$ cat src/rtl/fetch_ref_chroma_loader_pkg.sv
// -----------------------------------------------------------------------------
// fetch_ref_chroma_loader_pkg
//   Shared constants, FSM encoding and the window-height helper for the chroma
//   reference window loader.
//   Configuration macro recognised by the loader: FETCH_REF_CHROMA_CHK_EN.
// -----------------------------------------------------------------------------
package fetch_ref_chroma_loader_pkg;

   // Encoder-wide geometry.
   localparam int PIXEL_WIDTH = 8;
   localparam int PIC_Y_WIDTH = 8;

   // Fetch beat: 8 U and 8 V pixels, interleaved UVUV, U0 in the MSBs.
   localparam int FETCH_CH_BEAT_W    = 128;
   localparam int FETCH_CH_BEAT_PIX  = 8;
   localparam int FETCH_CH_HALF_W    = FETCH_CH_BEAT_PIX * PIXEL_WIDTH;

   // Window geometry.
   localparam int FETCH_CH_ROW_BEATS = 6;
   localparam int FETCH_CH_ROWS_FULL = 48;
   localparam int FETCH_CH_ROWS_EDGE = 40;
   localparam int FETCH_CH_ROW_PIX   = FETCH_CH_ROW_BEATS * FETCH_CH_BEAT_PIX;
   localparam int FETCH_CH_ROW_W     = FETCH_CH_ROW_PIX * PIXEL_WIDTH;
   localparam int FETCH_CH_LOAD_W    = 2 * FETCH_CH_ROW_W;

   typedef enum logic [1:0] {
      IDLE = 2'd0,
      LOAD = 2'd1,
      DONE = 2'd2
   } fetch_ch_state_e;

   // The first and last LCU rows of the picture have no neighbour on one side,
   // so their reference window is shorter.
   function automatic logic [5:0] rows_for_lcu(input logic [PIC_Y_WIDTH-1:0] cur_y,
                                               input logic [PIC_Y_WIDTH-1:0] total_y);
      if (cur_y == '0 || cur_y == total_y)
         return 6'(FETCH_CH_ROWS_EDGE);
      return 6'(FETCH_CH_ROWS_FULL);
   endfunction

endpackage

$ cat src/rtl/fetch_ref_chroma_loader_if.sv
// -----------------------------------------------------------------------------
// fetch_ref_chroma_loader_if
//   Bundles the external-memory fetch channel (beat in, ready out) and the
//   row-write channel towards the window buffer.
//   ext_data/ext_valid/ext_ready : fetch beats, accepted on valid & ready
//   load_valid/load_addr/load_data: one-cycle row write strobe, row index, {U,V}
//   load_done                    : one-cycle pulse after the last row write
//   Modports: master = fetch side / buffer side (testbench), slave = loader.
// -----------------------------------------------------------------------------
interface fetch_ref_chroma_loader_if;
   import fetch_ref_chroma_loader_pkg::*;

   logic [FETCH_CH_BEAT_W-1:0] ext_data;
   logic                       ext_valid;
   logic                       ext_ready;
   logic                       load_valid;
   logic [5:0]                 load_addr;
   logic [FETCH_CH_LOAD_W-1:0] load_data;
   logic                       load_done;

   modport master (
      output ext_data, ext_valid,
      input  ext_ready, load_valid, load_addr, load_data, load_done
   );

   modport slave (
      input  ext_data, ext_valid,
      output ext_ready, load_valid, load_addr, load_data, load_done
   );

endinterface

$ cat src/rtl/fetch_ref_chroma_loader_uv_deinterleave.sv
// -----------------------------------------------------------------------------
// fetch_uv_deinterleave
//   Combinational split of one interleaved UVUV beat into its 8 U and 8 V
//   pixels, pixel 0 kept in the MSBs of each output.
//   i_beat  : 128-bit beat, [127:120]=U0, [119:112]=V0, ..., [7:0]=V7
//   o_u_pix : U0..U7, 64 bits
//   o_v_pix : V0..V7, 64 bits
// -----------------------------------------------------------------------------
module fetch_uv_deinterleave
   import fetch_ref_chroma_loader_pkg::*;
(
   input  logic [FETCH_CH_BEAT_W-1:0] i_beat,
   output logic [FETCH_CH_HALF_W-1:0] o_u_pix,
   output logic [FETCH_CH_HALF_W-1:0] o_v_pix
);

   // NOTE: every output of a combinational block is given a default first so
   // no path through the block leaves it unassigned (no latch is inferred).
   always_comb begin
      o_u_pix = '0;
      o_v_pix = '0;
      for (int i = 0; i < FETCH_CH_BEAT_PIX; i++) begin
         o_u_pix[FETCH_CH_HALF_W-1-PIXEL_WIDTH*i -: PIXEL_WIDTH] =
            i_beat[FETCH_CH_BEAT_W-1-2*PIXEL_WIDTH*i -: PIXEL_WIDTH];
         o_v_pix[FETCH_CH_HALF_W-1-PIXEL_WIDTH*i -: PIXEL_WIDTH] =
            i_beat[FETCH_CH_BEAT_W-1-PIXEL_WIDTH-2*PIXEL_WIDTH*i -: PIXEL_WIDTH];
      end
   end

endmodule

$ cat src/rtl/fetch_ref_chroma_loader.sv
// -----------------------------------------------------------------------------
// fetch_ref_chroma_loader
//   Feeds the chroma reference window buffer: packs 6 interleaved UVUV beats
//   into one 48-pixel U row and one 48-pixel V row, writes one row per 6
//   accepted beats and pulses done one cycle after the last row write.
//   Window height is 48 rows, or 40 on the first/last LCU row of the picture.
//   Ports:
//     clk, rstn         : clock, asynchronous active-low reset
//     sysif_start_i     : LCU-level start, aborts any load in progress
//     sysif_total_y_i   : last LCU row index of the picture
//     load_start_i      : begin loading the window for cur_y_i
//     cur_y_i           : LCU row index, sampled with load_start_i
//     ext_if (slave)    : fetch beats in, row writes and done out
//     busy_o            : high while loading
//     err_o             : only with FETCH_REF_CHROMA_CHK_EN; sticky protocol
//                         error (beat outside LOAD, start while busy), cleared
//                         by sysif_start_i
// -----------------------------------------------------------------------------
module fetch_ref_chroma_loader
   import fetch_ref_chroma_loader_pkg::*;
(
   input  logic                   clk,
   input  logic                   rstn,
   input  logic                   sysif_start_i,
   input  logic [PIC_Y_WIDTH-1:0] sysif_total_y_i,
   input  logic                   load_start_i,
   input  logic [PIC_Y_WIDTH-1:0] cur_y_i,
   fetch_ref_chroma_loader_if.slave ext_if,
   output logic                   busy_o
`ifdef FETCH_REF_CHROMA_CHK_EN
   ,
   output logic                   err_o
`endif
);

   fetch_ch_state_e r_state, w_state_nxt;

   logic [2:0]                 r_beat_cnt;
   logic [5:0]                 r_row_cnt;
   logic [5:0]                 r_rows_last;
   logic [FETCH_CH_ROW_W-1:0]  r_u_sreg, r_v_sreg;
   logic [FETCH_CH_ROW_W-1:0]  w_u_shift, w_v_shift;
   logic [FETCH_CH_HALF_W-1:0] w_u_pix, w_v_pix;
   logic                       w_ready, w_accept, w_row_done, w_last_row;
   logic                       r_load_valid, r_load_done;
   logic [5:0]                 r_load_addr;
   logic [FETCH_CH_LOAD_W-1:0] r_load_data;

   fetch_uv_deinterleave u_deinterleave (
      .i_beat  (ext_if.ext_data),
      .o_u_pix (w_u_pix),
      .o_v_pix (w_v_pix)
   );

   // Abort has priority over everything, including a beat in the same cycle.
   assign w_accept   = ext_if.ext_valid & w_ready & ~sysif_start_i;
   assign w_row_done = w_accept & (r_beat_cnt == 3'(FETCH_CH_ROW_BEATS - 1));
   assign w_last_row = w_row_done & (r_row_cnt == r_rows_last);

   assign w_u_shift = {r_u_sreg[FETCH_CH_ROW_W-FETCH_CH_HALF_W-1:0], w_u_pix};
   assign w_v_shift = {r_v_sreg[FETCH_CH_ROW_W-FETCH_CH_HALF_W-1:0], w_v_pix};

   // NOTE: state and datapath registers use non-blocking assignments so every
   // flop samples pre-edge values regardless of process ordering.
   always_ff @(posedge clk or negedge rstn) begin
      if (!rstn) r_state <= IDLE;
      else       r_state <= w_state_nxt;
   end

   always_comb begin
      w_state_nxt = r_state;
      w_ready     = 1'b0;
      busy_o      = 1'b0;
      case (r_state)
         IDLE: if (load_start_i && !sysif_start_i) w_state_nxt = LOAD;
         LOAD: begin
            w_ready = 1'b1;
            busy_o  = 1'b1;
            if (sysif_start_i)   w_state_nxt = IDLE;
            else if (w_last_row) w_state_nxt = DONE;
         end
         // The last row write is visible during DONE; done follows it.
         DONE:    w_state_nxt = IDLE;
         default: w_state_nxt = IDLE;
      endcase
   end

   assign ext_if.ext_ready = w_ready;

   // NOTE: the shift registers are ordinary flops, not a memory array, so
   // they are reset with everything else; a partial row never survives reset.
   always_ff @(posedge clk or negedge rstn) begin
      if (!rstn) begin
         r_beat_cnt   <= '0;
         r_row_cnt    <= '0;
         r_rows_last  <= '0;
         r_u_sreg     <= '0;
         r_v_sreg     <= '0;
         r_load_valid <= 1'b0;
         r_load_addr  <= '0;
         r_load_data  <= '0;
         r_load_done  <= 1'b0;
      end else begin
         r_load_valid <= w_row_done;
         r_load_done  <= (r_state == DONE) && !sysif_start_i;

         if (r_state == IDLE && load_start_i)
            r_rows_last <= rows_for_lcu(cur_y_i, sysif_total_y_i) - 6'd1;

         if (r_state != LOAD || sysif_start_i) begin
            r_beat_cnt <= '0;
            r_row_cnt  <= '0;
         end else if (w_accept) begin
            r_beat_cnt <= w_row_done ? 3'd0 : r_beat_cnt + 3'd1;
            if (w_row_done) r_row_cnt <= r_row_cnt + 6'd1;
         end

         if (w_accept) begin
            r_u_sreg <= w_u_shift;
            r_v_sreg <= w_v_shift;
         end

         // Output registers change only on row completion, so a beat taken
         // during the write cycle cannot disturb the data being written.
         if (w_row_done) begin
            r_load_addr <= r_row_cnt;
            r_load_data <= {w_u_shift, w_v_shift};
         end
      end
   end

   assign ext_if.load_valid = r_load_valid;
   assign ext_if.load_addr  = r_load_addr;
   assign ext_if.load_data  = r_load_data;
   assign ext_if.load_done  = r_load_done;

`ifdef FETCH_REF_CHROMA_CHK_EN
   logic r_err;

   always_ff @(posedge clk or negedge rstn) begin
      if (!rstn)
         r_err <= 1'b0;
      else if (sysif_start_i)
         r_err <= 1'b0;
      else if ((ext_if.ext_valid && r_state != LOAD) || (load_start_i && r_state == LOAD))
         r_err <= 1'b1;
   end

   assign err_o = r_err;
`endif

endmodule
$ cat src/flat_wrapper.sv
// flat-port wrapper written by rule: the top's interface ports become plain ports
module fetch_ref_chroma_loader_flat import fetch_ref_chroma_loader_pkg::*;
  (clk, rstn, sysif_start_i, sysif_total_y_i, load_start_i, cur_y_i, busy_o, ext_if_ext_data, ext_if_ext_valid, ext_if_ext_ready, ext_if_load_valid, ext_if_load_addr, ext_if_load_data, ext_if_load_done);
  fetch_ref_chroma_loader_if ext_if_i ();
  input  logic clk;
  input  logic rstn;
  input  logic sysif_start_i;
  input  logic [PIC_Y_WIDTH-1:0] sysif_total_y_i;
  input  logic load_start_i;
  input  logic [PIC_Y_WIDTH-1:0] cur_y_i;
  output logic busy_o;
  input wire logic [$bits(ext_if_i.ext_data)-1:0] ext_if_ext_data;
  input wire logic [$bits(ext_if_i.ext_valid)-1:0] ext_if_ext_valid;
  output wire logic [$bits(ext_if_i.ext_ready)-1:0] ext_if_ext_ready;
  output wire logic [$bits(ext_if_i.load_valid)-1:0] ext_if_load_valid;
  output wire logic [$bits(ext_if_i.load_addr)-1:0] ext_if_load_addr;
  output wire logic [$bits(ext_if_i.load_data)-1:0] ext_if_load_data;
  output wire logic [$bits(ext_if_i.load_done)-1:0] ext_if_load_done;
  assign ext_if_i.ext_data = ext_if_ext_data;
  assign ext_if_i.ext_valid = ext_if_ext_valid;
  assign ext_if_ext_ready = ext_if_i.ext_ready;
  assign ext_if_load_valid = ext_if_i.load_valid;
  assign ext_if_load_addr = ext_if_i.load_addr;
  assign ext_if_load_data = ext_if_i.load_data;
  assign ext_if_load_done = ext_if_i.load_done;
  fetch_ref_chroma_loader u_core (.clk(clk), .rstn(rstn), .sysif_start_i(sysif_start_i), .sysif_total_y_i(sysif_total_y_i), .load_start_i(load_start_i), .cur_y_i(cur_y_i), .ext_if(ext_if_i), .busy_o(busy_o));
endmodule
$ cat config.mk
export PLATFORM = ihp-sg13g2
export DESIGN_NAME = fetch_ref_chroma_loader_flat
export DESIGN_NICKNAME = d
export VERILOG_FILES = /design/src/rtl/fetch_ref_chroma_loader_pkg.sv /design/src/rtl/fetch_ref_chroma_loader_if.sv /design/src/rtl/fetch_ref_chroma_loader_uv_deinterleave.sv /design/src/rtl/fetch_ref_chroma_loader.sv /design/src/flat_wrapper.sv
export SDC_FILE = /design/constraint.sdc
export NUM_CORES = 2
export LEC_CHECK = 0
export BUFFER_PORTS_ARGS = -buffer_cell sg13g2_buf_4
export CAP_MARGIN = 20
export CORE_MARGIN = 24
export CORE_UTILIZATION = 45
export CTS_CLUSTER_SIZE = 6
export DETAILED_ROUTE_END_ITERATION = 6
export PLACE_DENSITY_LB_ADDON = 0.25
export SLEW_MARGIN = 20
export SYNTH_ARGS = -nofsm -noshare
export SYNTH_HDL_FRONTEND = slang
export SYNTH_SLANG_ARGS = --single-unit
$ cat constraint.sdc
create_clock -name clk -period 1.69 [get_ports clk]
set_input_delay 0.169 -clock clk [delete_from_list [all_inputs] [get_ports clk]]
set_output_delay 0.169 -clock clk [all_outputs]
set_load 0.01 [all_outputs]
$ cat ihp-sg13g2_excerpts/config.mk
# Excerpt of ihp-sg13g2/config.mk
# A value set with ?= is a default, which the design's own settings replace.
export DONT_USE_CELLS += \
sg13g2_lgcp_1 \
sg13g2_sighold \
sg13g2_slgcp_1 \
sg13g2_dfrbp_2
export CORE_MARGIN ?= 17.5
export PLACE_DENSITY ?= 0.65
export MIN_ROUTING_LAYER    ?= Metal2
export MAX_ROUTING_LAYER    ?= Metal5
$ cat ihp-sg13g2_excerpts/tech.lef
# Excerpt of ihp-sg13g2/lef/sg13g2_tech.lef
LAYER Metal2
  TYPE ROUTING ;
  DIRECTION VERTICAL ;
  PITCH 0.48 ;
  WIDTH 0.20 ;
END Metal2
LAYER Metal3
  TYPE ROUTING ;
  DIRECTION HORIZONTAL ;
  PITCH 0.42 ;
  WIDTH 0.20 ;
END Metal3
LAYER Metal4
  TYPE ROUTING ;
  DIRECTION VERTICAL ;
  PITCH 0.48 ;
  WIDTH 0.20 ;
END Metal4
LAYER Metal5
  TYPE ROUTING ;
  DIRECTION HORIZONTAL ;
  PITCH 0.42 ;
  WIDTH 0.20 ;
END Metal5
# Excerpt of ihp-sg13g2/lef/sg13g2_stdcell.lef
SITE CoreSite
  CLASS CORE ;
  SIZE 0.48 BY 3.78 ;
END CoreSite
$ cat ihp-sg13g2_excerpts/setRC.tcl
# Excerpt of ihp-sg13g2/setRC.tcl
# kohm/um and pF/um, for estimates until the routed wires are extracted.
set_layer_rc -layer Metal2 -resistance 2.53519E-03 -capacitance 1.69121E-04
set_layer_rc -layer Metal3 -resistance 1.54329E-03 -capacitance 1.82832E-04
set_layer_rc -layer Metal4 -resistance 6.31424E-04 -capacitance 1.66454E-04
set_layer_rc -layer Metal5 -resistance 6.84051E-04 -capacitance 8.57431E-05
set_wire_rc -signal -resistance 2.07259E-03 -capacitance 1.73072E-04
set_wire_rc -clock -resistance 2.48603E-03 -capacitance 1.44812E-04
$ cat ihp-sg13g2_excerpts/cells.lib
/* Excerpt of the cell library that the flow read, with its values unchanged. It holds, for a
   selection of cell families, the type with the most total area after synthesis. It also covers
   part of the worst setup path after layout. Delay tables are given for some arcs of that path, cut
   to the rows and columns near its slews and loads. The other tables are samples, cut to their
   first index points. Everything else is left out. */
/* ihp-sg13g2/lib/sg13g2_stdcell_typ_1p20V_25C.lib */
library (sg13g2_stdcell_typ_1p20V_25C) {
  delay_model : table_lookup;
  capacitive_load_unit (1,pf);
  leakage_power_unit : "1pW";
  time_unit : "1ns";
  voltage_unit : "1V";
  input_threshold_pct_fall : 50;
  input_threshold_pct_rise : 50;
  nom_temperature : 25;
  nom_voltage : 1.2;
  output_threshold_pct_fall : 50;
  output_threshold_pct_rise : 50;
  slew_lower_threshold_pct_fall : 20;
  slew_lower_threshold_pct_rise : 20;
  slew_upper_threshold_pct_fall : 80;
  slew_upper_threshold_pct_rise : 80;
  operating_conditions (sg13g2_stdcell_typ_1p20V_25C) {
    process : 1;
    temperature : 25;
    voltage : 1.2;
  }
  power_lut_template (POWER_7x7ds1) {
    variable_1 : input_transition_time;
    variable_2 : total_output_net_capacitance;
  }
  lu_table_template (TIMING_DELAY_7x7ds1) {
    variable_1 : input_net_transition;
    variable_2 : total_output_net_capacitance;
  }
  power_lut_template (passive_POWER_7x1ds1) {
    variable_1 : input_transition_time;
  }
  cell (sg13g2_buf_16) {
    area : 45.36;
    cell_leakage_power : 1385.39;
    pin (X) {
      direction : "output";
      function : "A";
    }
    pin (A) {
      direction : "input";
      capacitance : 0.0170499;
    }
  }
  cell (sg13g2_buf_4) {
    area : 14.5152;
    pin (X) {
      direction : "output";
      function : "A";
      timing () {
        related_pin : "A";
        timing_sense : positive_unate;
        timing_type : combinational;
        cell_fall (TIMING_DELAY_7x7ds1) {
          index_1 ("0.0186, 0.0966, 0.174");
          index_2 ("0.001, 0.0936");
          values ( \
            "0.0624446, 0.126646", \
            "0.0998451, 0.165055", \
            "0.124525, 0.191821" \
          );
        }
      }
    }
    pin (A) {
      direction : "input";
      capacitance : 0.00370215;
    }
  }
  cell (sg13g2_dfrbpq_1) {
    area : 48.9888;
    cell_leakage_power : 510.516;
    pin (Q) {
      direction : "output";
      function : "IQ";
      timing () {
        related_pin : "CLK";
        timing_sense : non_unate;
        timing_type : rising_edge;
        cell_rise (TIMING_DELAY_7x7ds1) {
          index_1 ("0.0186, 0.0966, 0.174");
          index_2 ("0.001, 0.0234");
          values ( \
            "0.156312, 0.221556", \
            "0.193883, 0.259702", \
            "0.219552, 0.28525" \
          );
        }
      }
    }
    pin (CLK) {
      direction : "input";
      capacitance : 0.00276968;
      internal_power () {
        rise_power (passive_POWER_7x1ds1) {
          index_1 ("0.0186, 0.0966");
          values ( \
            "0.0110468, 0.0106605" \
          );
        }
      }
    }
    pin (D) {
      direction : "input";
      capacitance : 0.00141962;
    }
    pin (RESET_B) {
      direction : "input";
      capacitance : 0.00508666;
    }
    ff (IQ,IQN) {
      clear : "RESET_B'";
      clocked_on : "CLK";
      next_state : "D";
    }
  }
  cell (sg13g2_dlygate4sd3_1) {
    area : 16.3296;
    pin (X) {
      direction : "output";
      function : "A";
      timing () {
        related_pin : "A";
        timing_sense : positive_unate;
        timing_type : combinational;
        cell_fall (TIMING_DELAY_7x7ds1) {
          index_1 ("0.0186, 0.0966");
          index_2 ("0.001, 0.0234, 0.039");
          values ( \
            "0.35893, 0.437052, 0.476526", \
            "0.402075, 0.480173, 0.51913" \
          );
        }
      }
    }
    pin (A) {
      direction : "input";
      capacitance : 0.00150175;
    }
  }
  cell (sg13g2_mux2_1) {
    area : 18.144;
    cell_leakage_power : 246.339;
    pin (X) {
      direction : "output";
      function : "(!S*A0)+(S*A1)";
      internal_power () {
        related_pin : "S";
        rise_power (POWER_7x7ds1) {
          index_1 ("0.0186, 0.0966, 0.174");
          index_2 ("0.001, 0.0234");
          values ( \
            "0.00907677, 0.00945737", \
            "0.00898543, 0.00934673", \
            "0.00895423, 0.00924473" \
          );
        }
      }
    }
    pin (A0) {
      direction : "input";
      capacitance : 0.00278055;
    }
    pin (A1) {
      direction : "input";
      capacitance : 0.00288461;
    }
    pin (S) {
      direction : "input";
      capacitance : 0.00505031;
    }
  }
  cell (sg13g2_nand3b_1) {
    area : 12.7008;
    pin (Y) {
      direction : "output";
      function : "!(!A_N*B*C)";
      timing () {
        related_pin : "C";
        timing_sense : negative_unate;
        timing_type : combinational;
        cell_fall (TIMING_DELAY_7x7ds1) {
          index_1 ("0.0186, 0.0966");
          index_2 ("0.001, 0.0234, 0.039");
          values ( \
            "0.0602347, 0.196311, 0.289526", \
            "0.0852217, 0.226951, 0.320666" \
          );
        }
      }
    }
    pin (A_N) {
      direction : "input";
      capacitance : 0.00222256;
    }
    pin (B) {
      direction : "input";
      capacitance : 0.00297309;
    }
    pin (C) {
      direction : "input";
      capacitance : 0.00298984;
    }
  }
  cell (sg13g2_nor4_1) {
    area : 10.8864;
    pin (Y) {
      direction : "output";
      function : "!(A+B+C+D)";
      timing () {
        related_pin : "D";
        timing_sense : negative_unate;
        timing_type : combinational;
        cell_fall (TIMING_DELAY_7x7ds1) {
          index_1 ("0.0966, 0.174");
          index_2 ("0.001, 0.0234");
          values ( \
            "0.0511428, 0.123533", \
            "0.0647452, 0.158773" \
          );
        }
      }
    }
    pin (A) {
      direction : "input";
      capacitance : 0.00298675;
    }
    pin (B) {
      direction : "input";
      capacitance : 0.003003;
    }
    pin (C) {
      direction : "input";
      capacitance : 0.00297233;
    }
    pin (D) {
      direction : "input";
      capacitance : 0.00283259;
    }
  }
  cell (sg13g2_or3_1) {
    area : 12.7008;
    pin (X) {
      direction : "output";
      function : "(A+B+C)";
      timing () {
        related_pin : "C";
        timing_sense : positive_unate;
        timing_type : combinational;
        cell_fall (TIMING_DELAY_7x7ds1) {
          index_1 ("0.0186, 0.0966, 0.174");
          index_2 ("0.001, 0.0234");
          values ( \
            "0.11264, 0.18736", \
            "0.141305, 0.216676", \
            "0.164365, 0.241043" \
          );
        }
      }
    }
    pin (A) {
      direction : "input";
      capacitance : 0.00259423;
    }
    pin (B) {
      direction : "input";
      capacitance : 0.00252763;
    }
    pin (C) {
      direction : "input";
      capacitance : 0.00240308;
    }
  }
}
---- Use of the excerpt's cells after synthesis ----
instances and area
  library cell      number  area (um^2)
  dfrbpq_1          1429    70005.0
  mux2_1            1413    25637.5
  buf_16            65      2948.4
  buf_4             75      1088.6
  nor4_1            8       87.1
  nand3b_1          2       25.4
  or3_1             2       25.4
  other types (19)  93      1230.1
  total             3087    101047.5

---- Worst setup path after layout, arc by arc ----
With extracted wires. A load is pins plus wire; the timer also models wire resistance, so a delay can differ from the table's value at that load.
start of the path
  kind .................................... flip-flop to flip-flop
  clock arrival at the launching flip-flop .. 0.4201 ns
arc by arc
  library cell   pins      transitions   input wire delay (ns)  slew at the input (ns)  fanout  load capacitance (pF)  cell delay (ns)  arrival at the output (ns)
  dfrbpq_1       CLK -> Q  rise -> rise  0.0000                 0.0212                  4       0.0178                 0.2064           0.6266
  nand3b_1       C -> Y    rise -> fall  0.0002                 0.0801                  3       0.0124                 0.1512           0.7780
  or3_1          C -> X    fall -> fall  0.0001                 0.1263                  1       0.0096                 0.1791           0.9572
  buf_8          A -> X    fall -> fall  0.0001                 0.0535                  2       0.0165                 0.0851           1.0424
  buf_4          A -> X    fall -> fall  0.0001                 0.0228                  8       0.0563                 0.1018           1.1443
  buf_1          A -> X    fall -> fall  0.0004                 0.0568                  4       0.0294                 0.1380           1.2827
  nor4_2         A -> Y    fall -> rise  0.0003                 0.0970                  2       0.0093                 0.1869           1.4698
  nor4_1         D -> Y    rise -> fall  0.0001                 0.1393                  1       0.0018                 0.0618           1.5317
  dlygate4sd3_1  A -> X    fall -> fall  0.0000                 0.0396                  1       0.0024                 0.3755           1.9072
end of the path
  arrival ................................. 1.9072 ns
  data required time ...................... 1.9944 ns
  slack ................................... 0.0872 ns

==> results.json <==
{
  "post_dp_cell_area_um2": 115700,
  "yosysTopAreaCellShare": 0.6928,
  "r2r_start": "u_core.r_beat_cnt[2]",
  "metal2_length_mm": 91.52,
  "ys_top_cells_by_area": "dfrbpq_1 (69%), mux2_1 (25%), buf_16 (2.9%), buf_4 (1.1%), buf_8 (0.58%)",
  "yosys.cell_count.top_type": "dfrbpq_1",
  "grt-ovfl-total": 0,
  "tap_cells": 0,
  "clk_latency_ns": 0.42,
  "die_w_um": 521.9,
  "grt_use_total": 0.09615,
  "yosysWarnings": 1,
  "ys_seq_area_frac": 0.6928,
  "synth_fp_nets": 3236,
  "fin_skew_ns": 0.01155,
  "slew_headroom": 0.8888,
  "io_pins": 927,
  "rows": 124,
  "htree_levels": 6,
  "fillCellCount": 9635,
  "drive_gt1_frac": 0.3052,
  "route.metal4.wl_um": 660,
  "port_buffers": 926,
  "cts-root-buf": "buf_16",
  "fin_crit_ns": 1.603,
  "hp-class": "input pin to register",
  "place.gp.congestion": 0.6208,
  "power_frac_comb": 0.048,
  "holdCritStartpoint": "cur_y_i[3]",
  "setup.worst_path.class": "register to register",
  "drv_cap": 0,
  "die-area_um2": 272300,
  "p_per_area_nw_per_um2": 775.4,
  "seqPwrFrac": 0.558,
  "dr_total_vias": 29750,
  "violations": "fanout limit",
  "die_h_um": 521.9,
  "cp-end-kind": "register",
  "ys_ff_latch": 1429,
  "routed_via_density": 6.071,
  "grt_max_degree": 17,
  "synth_largest_area_cell": "dfrbpq_1",
  "drv_slew": 0,
  "syn_area_per_cell_um2": 32.73,
  "clkTransAtPathRegs_ns": 0.02,
  "dr.pass1.iters": 4,
  "synthDistinctLibCells": 26,
  "p_sw_mw": 16.39,
  "drt_drc_violations_left": 0,
  "wl_per_cell_um": 42.11,
  "cts_tree": "built",
  "place_hpwl_mm": 162.2,
  "post-route-util": 0.5999,
  "required_ns": 1.99,
  "ant_nets": 0,
  "drt_iter0_markers": 1037,
  "regArea_um2": 70010,
  "multiInputGateArea_um2": 26330,
  "rsz0062_at_grt": "false",
  "cp-start-kind": "register",
  "synth_area_um2": 101000,
  "p_int_mw": 86.91,
  "finalHoldViolCount": 0,
  "setup.worst_path.end": "u_core.r_state[0]",
  "tightestPinTransition_ns": 0.2788,
  "p_leak_nw": 7027,
  "grt_pass1_vias": 34690,
  "grt_antenna_before_repair": 0,
  "cts_setup_buffers": 0,
  "r2r-end": "u_core.r_state[0]",
  "syn-instance-count": 3087,
  "path_max_fanout": 8,
  "synth_commonest_cells": "dfrbpq_1 (1,429), mux2_1 (1,413), buf_4 (75), buf_16 (65), buf_8 (25)",
  "r2r_cells": 8,
  "r2r_slack_ns": 0.09,
  "post-route-cell-area_um2": 133200,
  "cts_max_path_buffers": 4,
  "fin_crit_sh": 0.9484,
  "synthFlopType": "dfrbpq_1",
  "finalNetCount": 5033,
  "cts.sink_count": 1429,
  "arrival_ns": 1.91,
  "start_util": 0.4550,
  "grt_pass1_wl_mm": 297.4,
  "synthToLayoutAreaGrowth_pct": 31.84,
  "clkPwrFrac": 0.394,
  "peakVddDrop_mv": 12.27,
  "diodes": 0,
  "finalSetupViolCount": 0,
  "core_area_um2": 222100,
  "drv_fanout": 1,
  "worstSetupStartpoint": "u_core.r_beat_cnt[2]",
  "wl_mm": 206.4,
  "dr_wl_metal3_mm": 114.0,
  "outcome": "complete, but fails checks",
  "numCtsBuffers": 320,
  "fmaxAchievable_mhz": 623.9,
  "swShare": 0.1586
}
kinds of logic after synthesis:
group	count (synthesis)	synth area share
compound gates	11	0.001023
xor+xnor	13	0.001867
buf+inv	179	0.04674
flops	1429	0.6928
mux	1413	0.2537
simple gates	42	0.003861
state kept, by name, summed over array words and instances (netlist names), 2 cells and up:
| signal | count |
|---|---|
| u_core.r_state | 2 |
| u_core.r_v_sreg | 320 |
| u_core.r_rows_last | 2 |
| u_core.ext_if.load_data | 768 |
| u_core.r_u_sreg | 320 |
| u_core.ext_if.load_addr | 6 |
| u_core.r_row_cnt | 6 |
| u_core.r_beat_cnt | 3 |
cells in the final DEF (no fill, tap or decap):
cell,netlist,layout
a21oi_1,4,4
a22oi_1,2,2
and2_1,1,1
and3_1,1,1
buf_1,4,358
buf_16,65,341
buf_2,2,126
buf_4,75,964
buf_8,25,61
dfrbpq_1,1429,1429
dlygate4sd3_1,0,133
inv_1,7,8
inv_4,1,2
mux2_1,1413,1413
nand2_1,6,6
nand2b_1,3,3
nand3_1,2,2
nand3b_1,2,2
nand4_1,2,2
nor2_1,9,8
nor2_2,0,1
nor3_1,4,4
nor4_1,8,7
nor4_2,0,1
o21ai_1,5,5
or2_1,2,2
or3_1,2,2
xnor2_1,4,4
xor2_1,9,9
worst max-delay path, stage by stage (launching register included):
cell           delay (ns)
dfrbpq_1             0.21
nand3b_1             0.15
or3_1                0.18
buf_8                0.09
buf_4                0.10
buf_1                0.14
nor4_2               0.19
nor4_1               0.06
dlygate4sd3_1        0.38
routing by layer:
metal   GRT usage  part of all wire  vias to the layer above
Metal1          -                 -                    15880
Metal2     0.1900              0.44                    13760
Metal3     0.1926              0.55                      114
Metal4          0            0.0032                        6
Metal5  0.0002969           0.00091                        -
power by group through the flow:
stage	clock network, mW	registers, mW	logic [mW]
floorplan	0	56.6	3.43
global placement	0	57.9	4.64
detailed placement	0	58.0	4.74
CTS	40.9	57.7	4.99
global route	42.3	58.3	5.41
finish	40.7	57.6	4.97
worst min path at each step:
| stage | to | depth (start not counted) |
|---|---|---|
| 2_1_floorplan | u_core.ext_if.load_done | 1 |
| 3_3_place_gp | u_core.ext_if.load_addr[2] | 2 |
| 3_5_place_dp | u_core.ext_if.load_addr[0] | 2 |
| 4_1_cts | u_core.r_rows_last[3] | 4 |
| 5_1_grt | u_core.r_rows_last[3] | 4 |
| 6_report | u_core.r_rows_last[3] | 4 |
area by class of cell:
| cell class | count | share of cell area |
|---|---|---|
| multi-input combinational | 1479 | 0.1977 |
| timing repair buffer | 1646 | 0.1616 |
| clock inverter | 2 | 0.0001226 |
| clock buffer | 337 | 0.1147 |
| inverter | 8 | 0.0003677 |
| sequential | 1429 | 0.5255 |
repair_timing:
item | CTS | global route
endpoints found under the hold margin | 267 | 0
hold buffers | 133 | 0
setup endpoints to repair | 3 | 21
resized for setup | 1 | 2
pin swaps | 0 | 1
per-stage QoR:
| stage | instances | worst slack (ns) | power (mW) | hold WS, ns | setup TNS (ns) |
|---|---|---|---|---|---|
| detailed placement | 4429 | -0.03463 | 62.75 | 0.2784 | -0.1015 |
| CTS | 4901 | 0.04723 | 103.7 | 0.04407 | 0 |
| global route | 4901 | 0.001825 | 106.1 | 0.06202 | 0 |
| floorplan | 3087 | 0.5120 | 59.98 | 0.2237 | 0 |
| finish | 4901 | 0.08716 | 103.3 | 0.1608 | 0 |
| global placement | 4427 | 0.1385 | 62.56 | 0.2809 | 0 |
No activity file was read; power rests on OpenSTA's default activity.
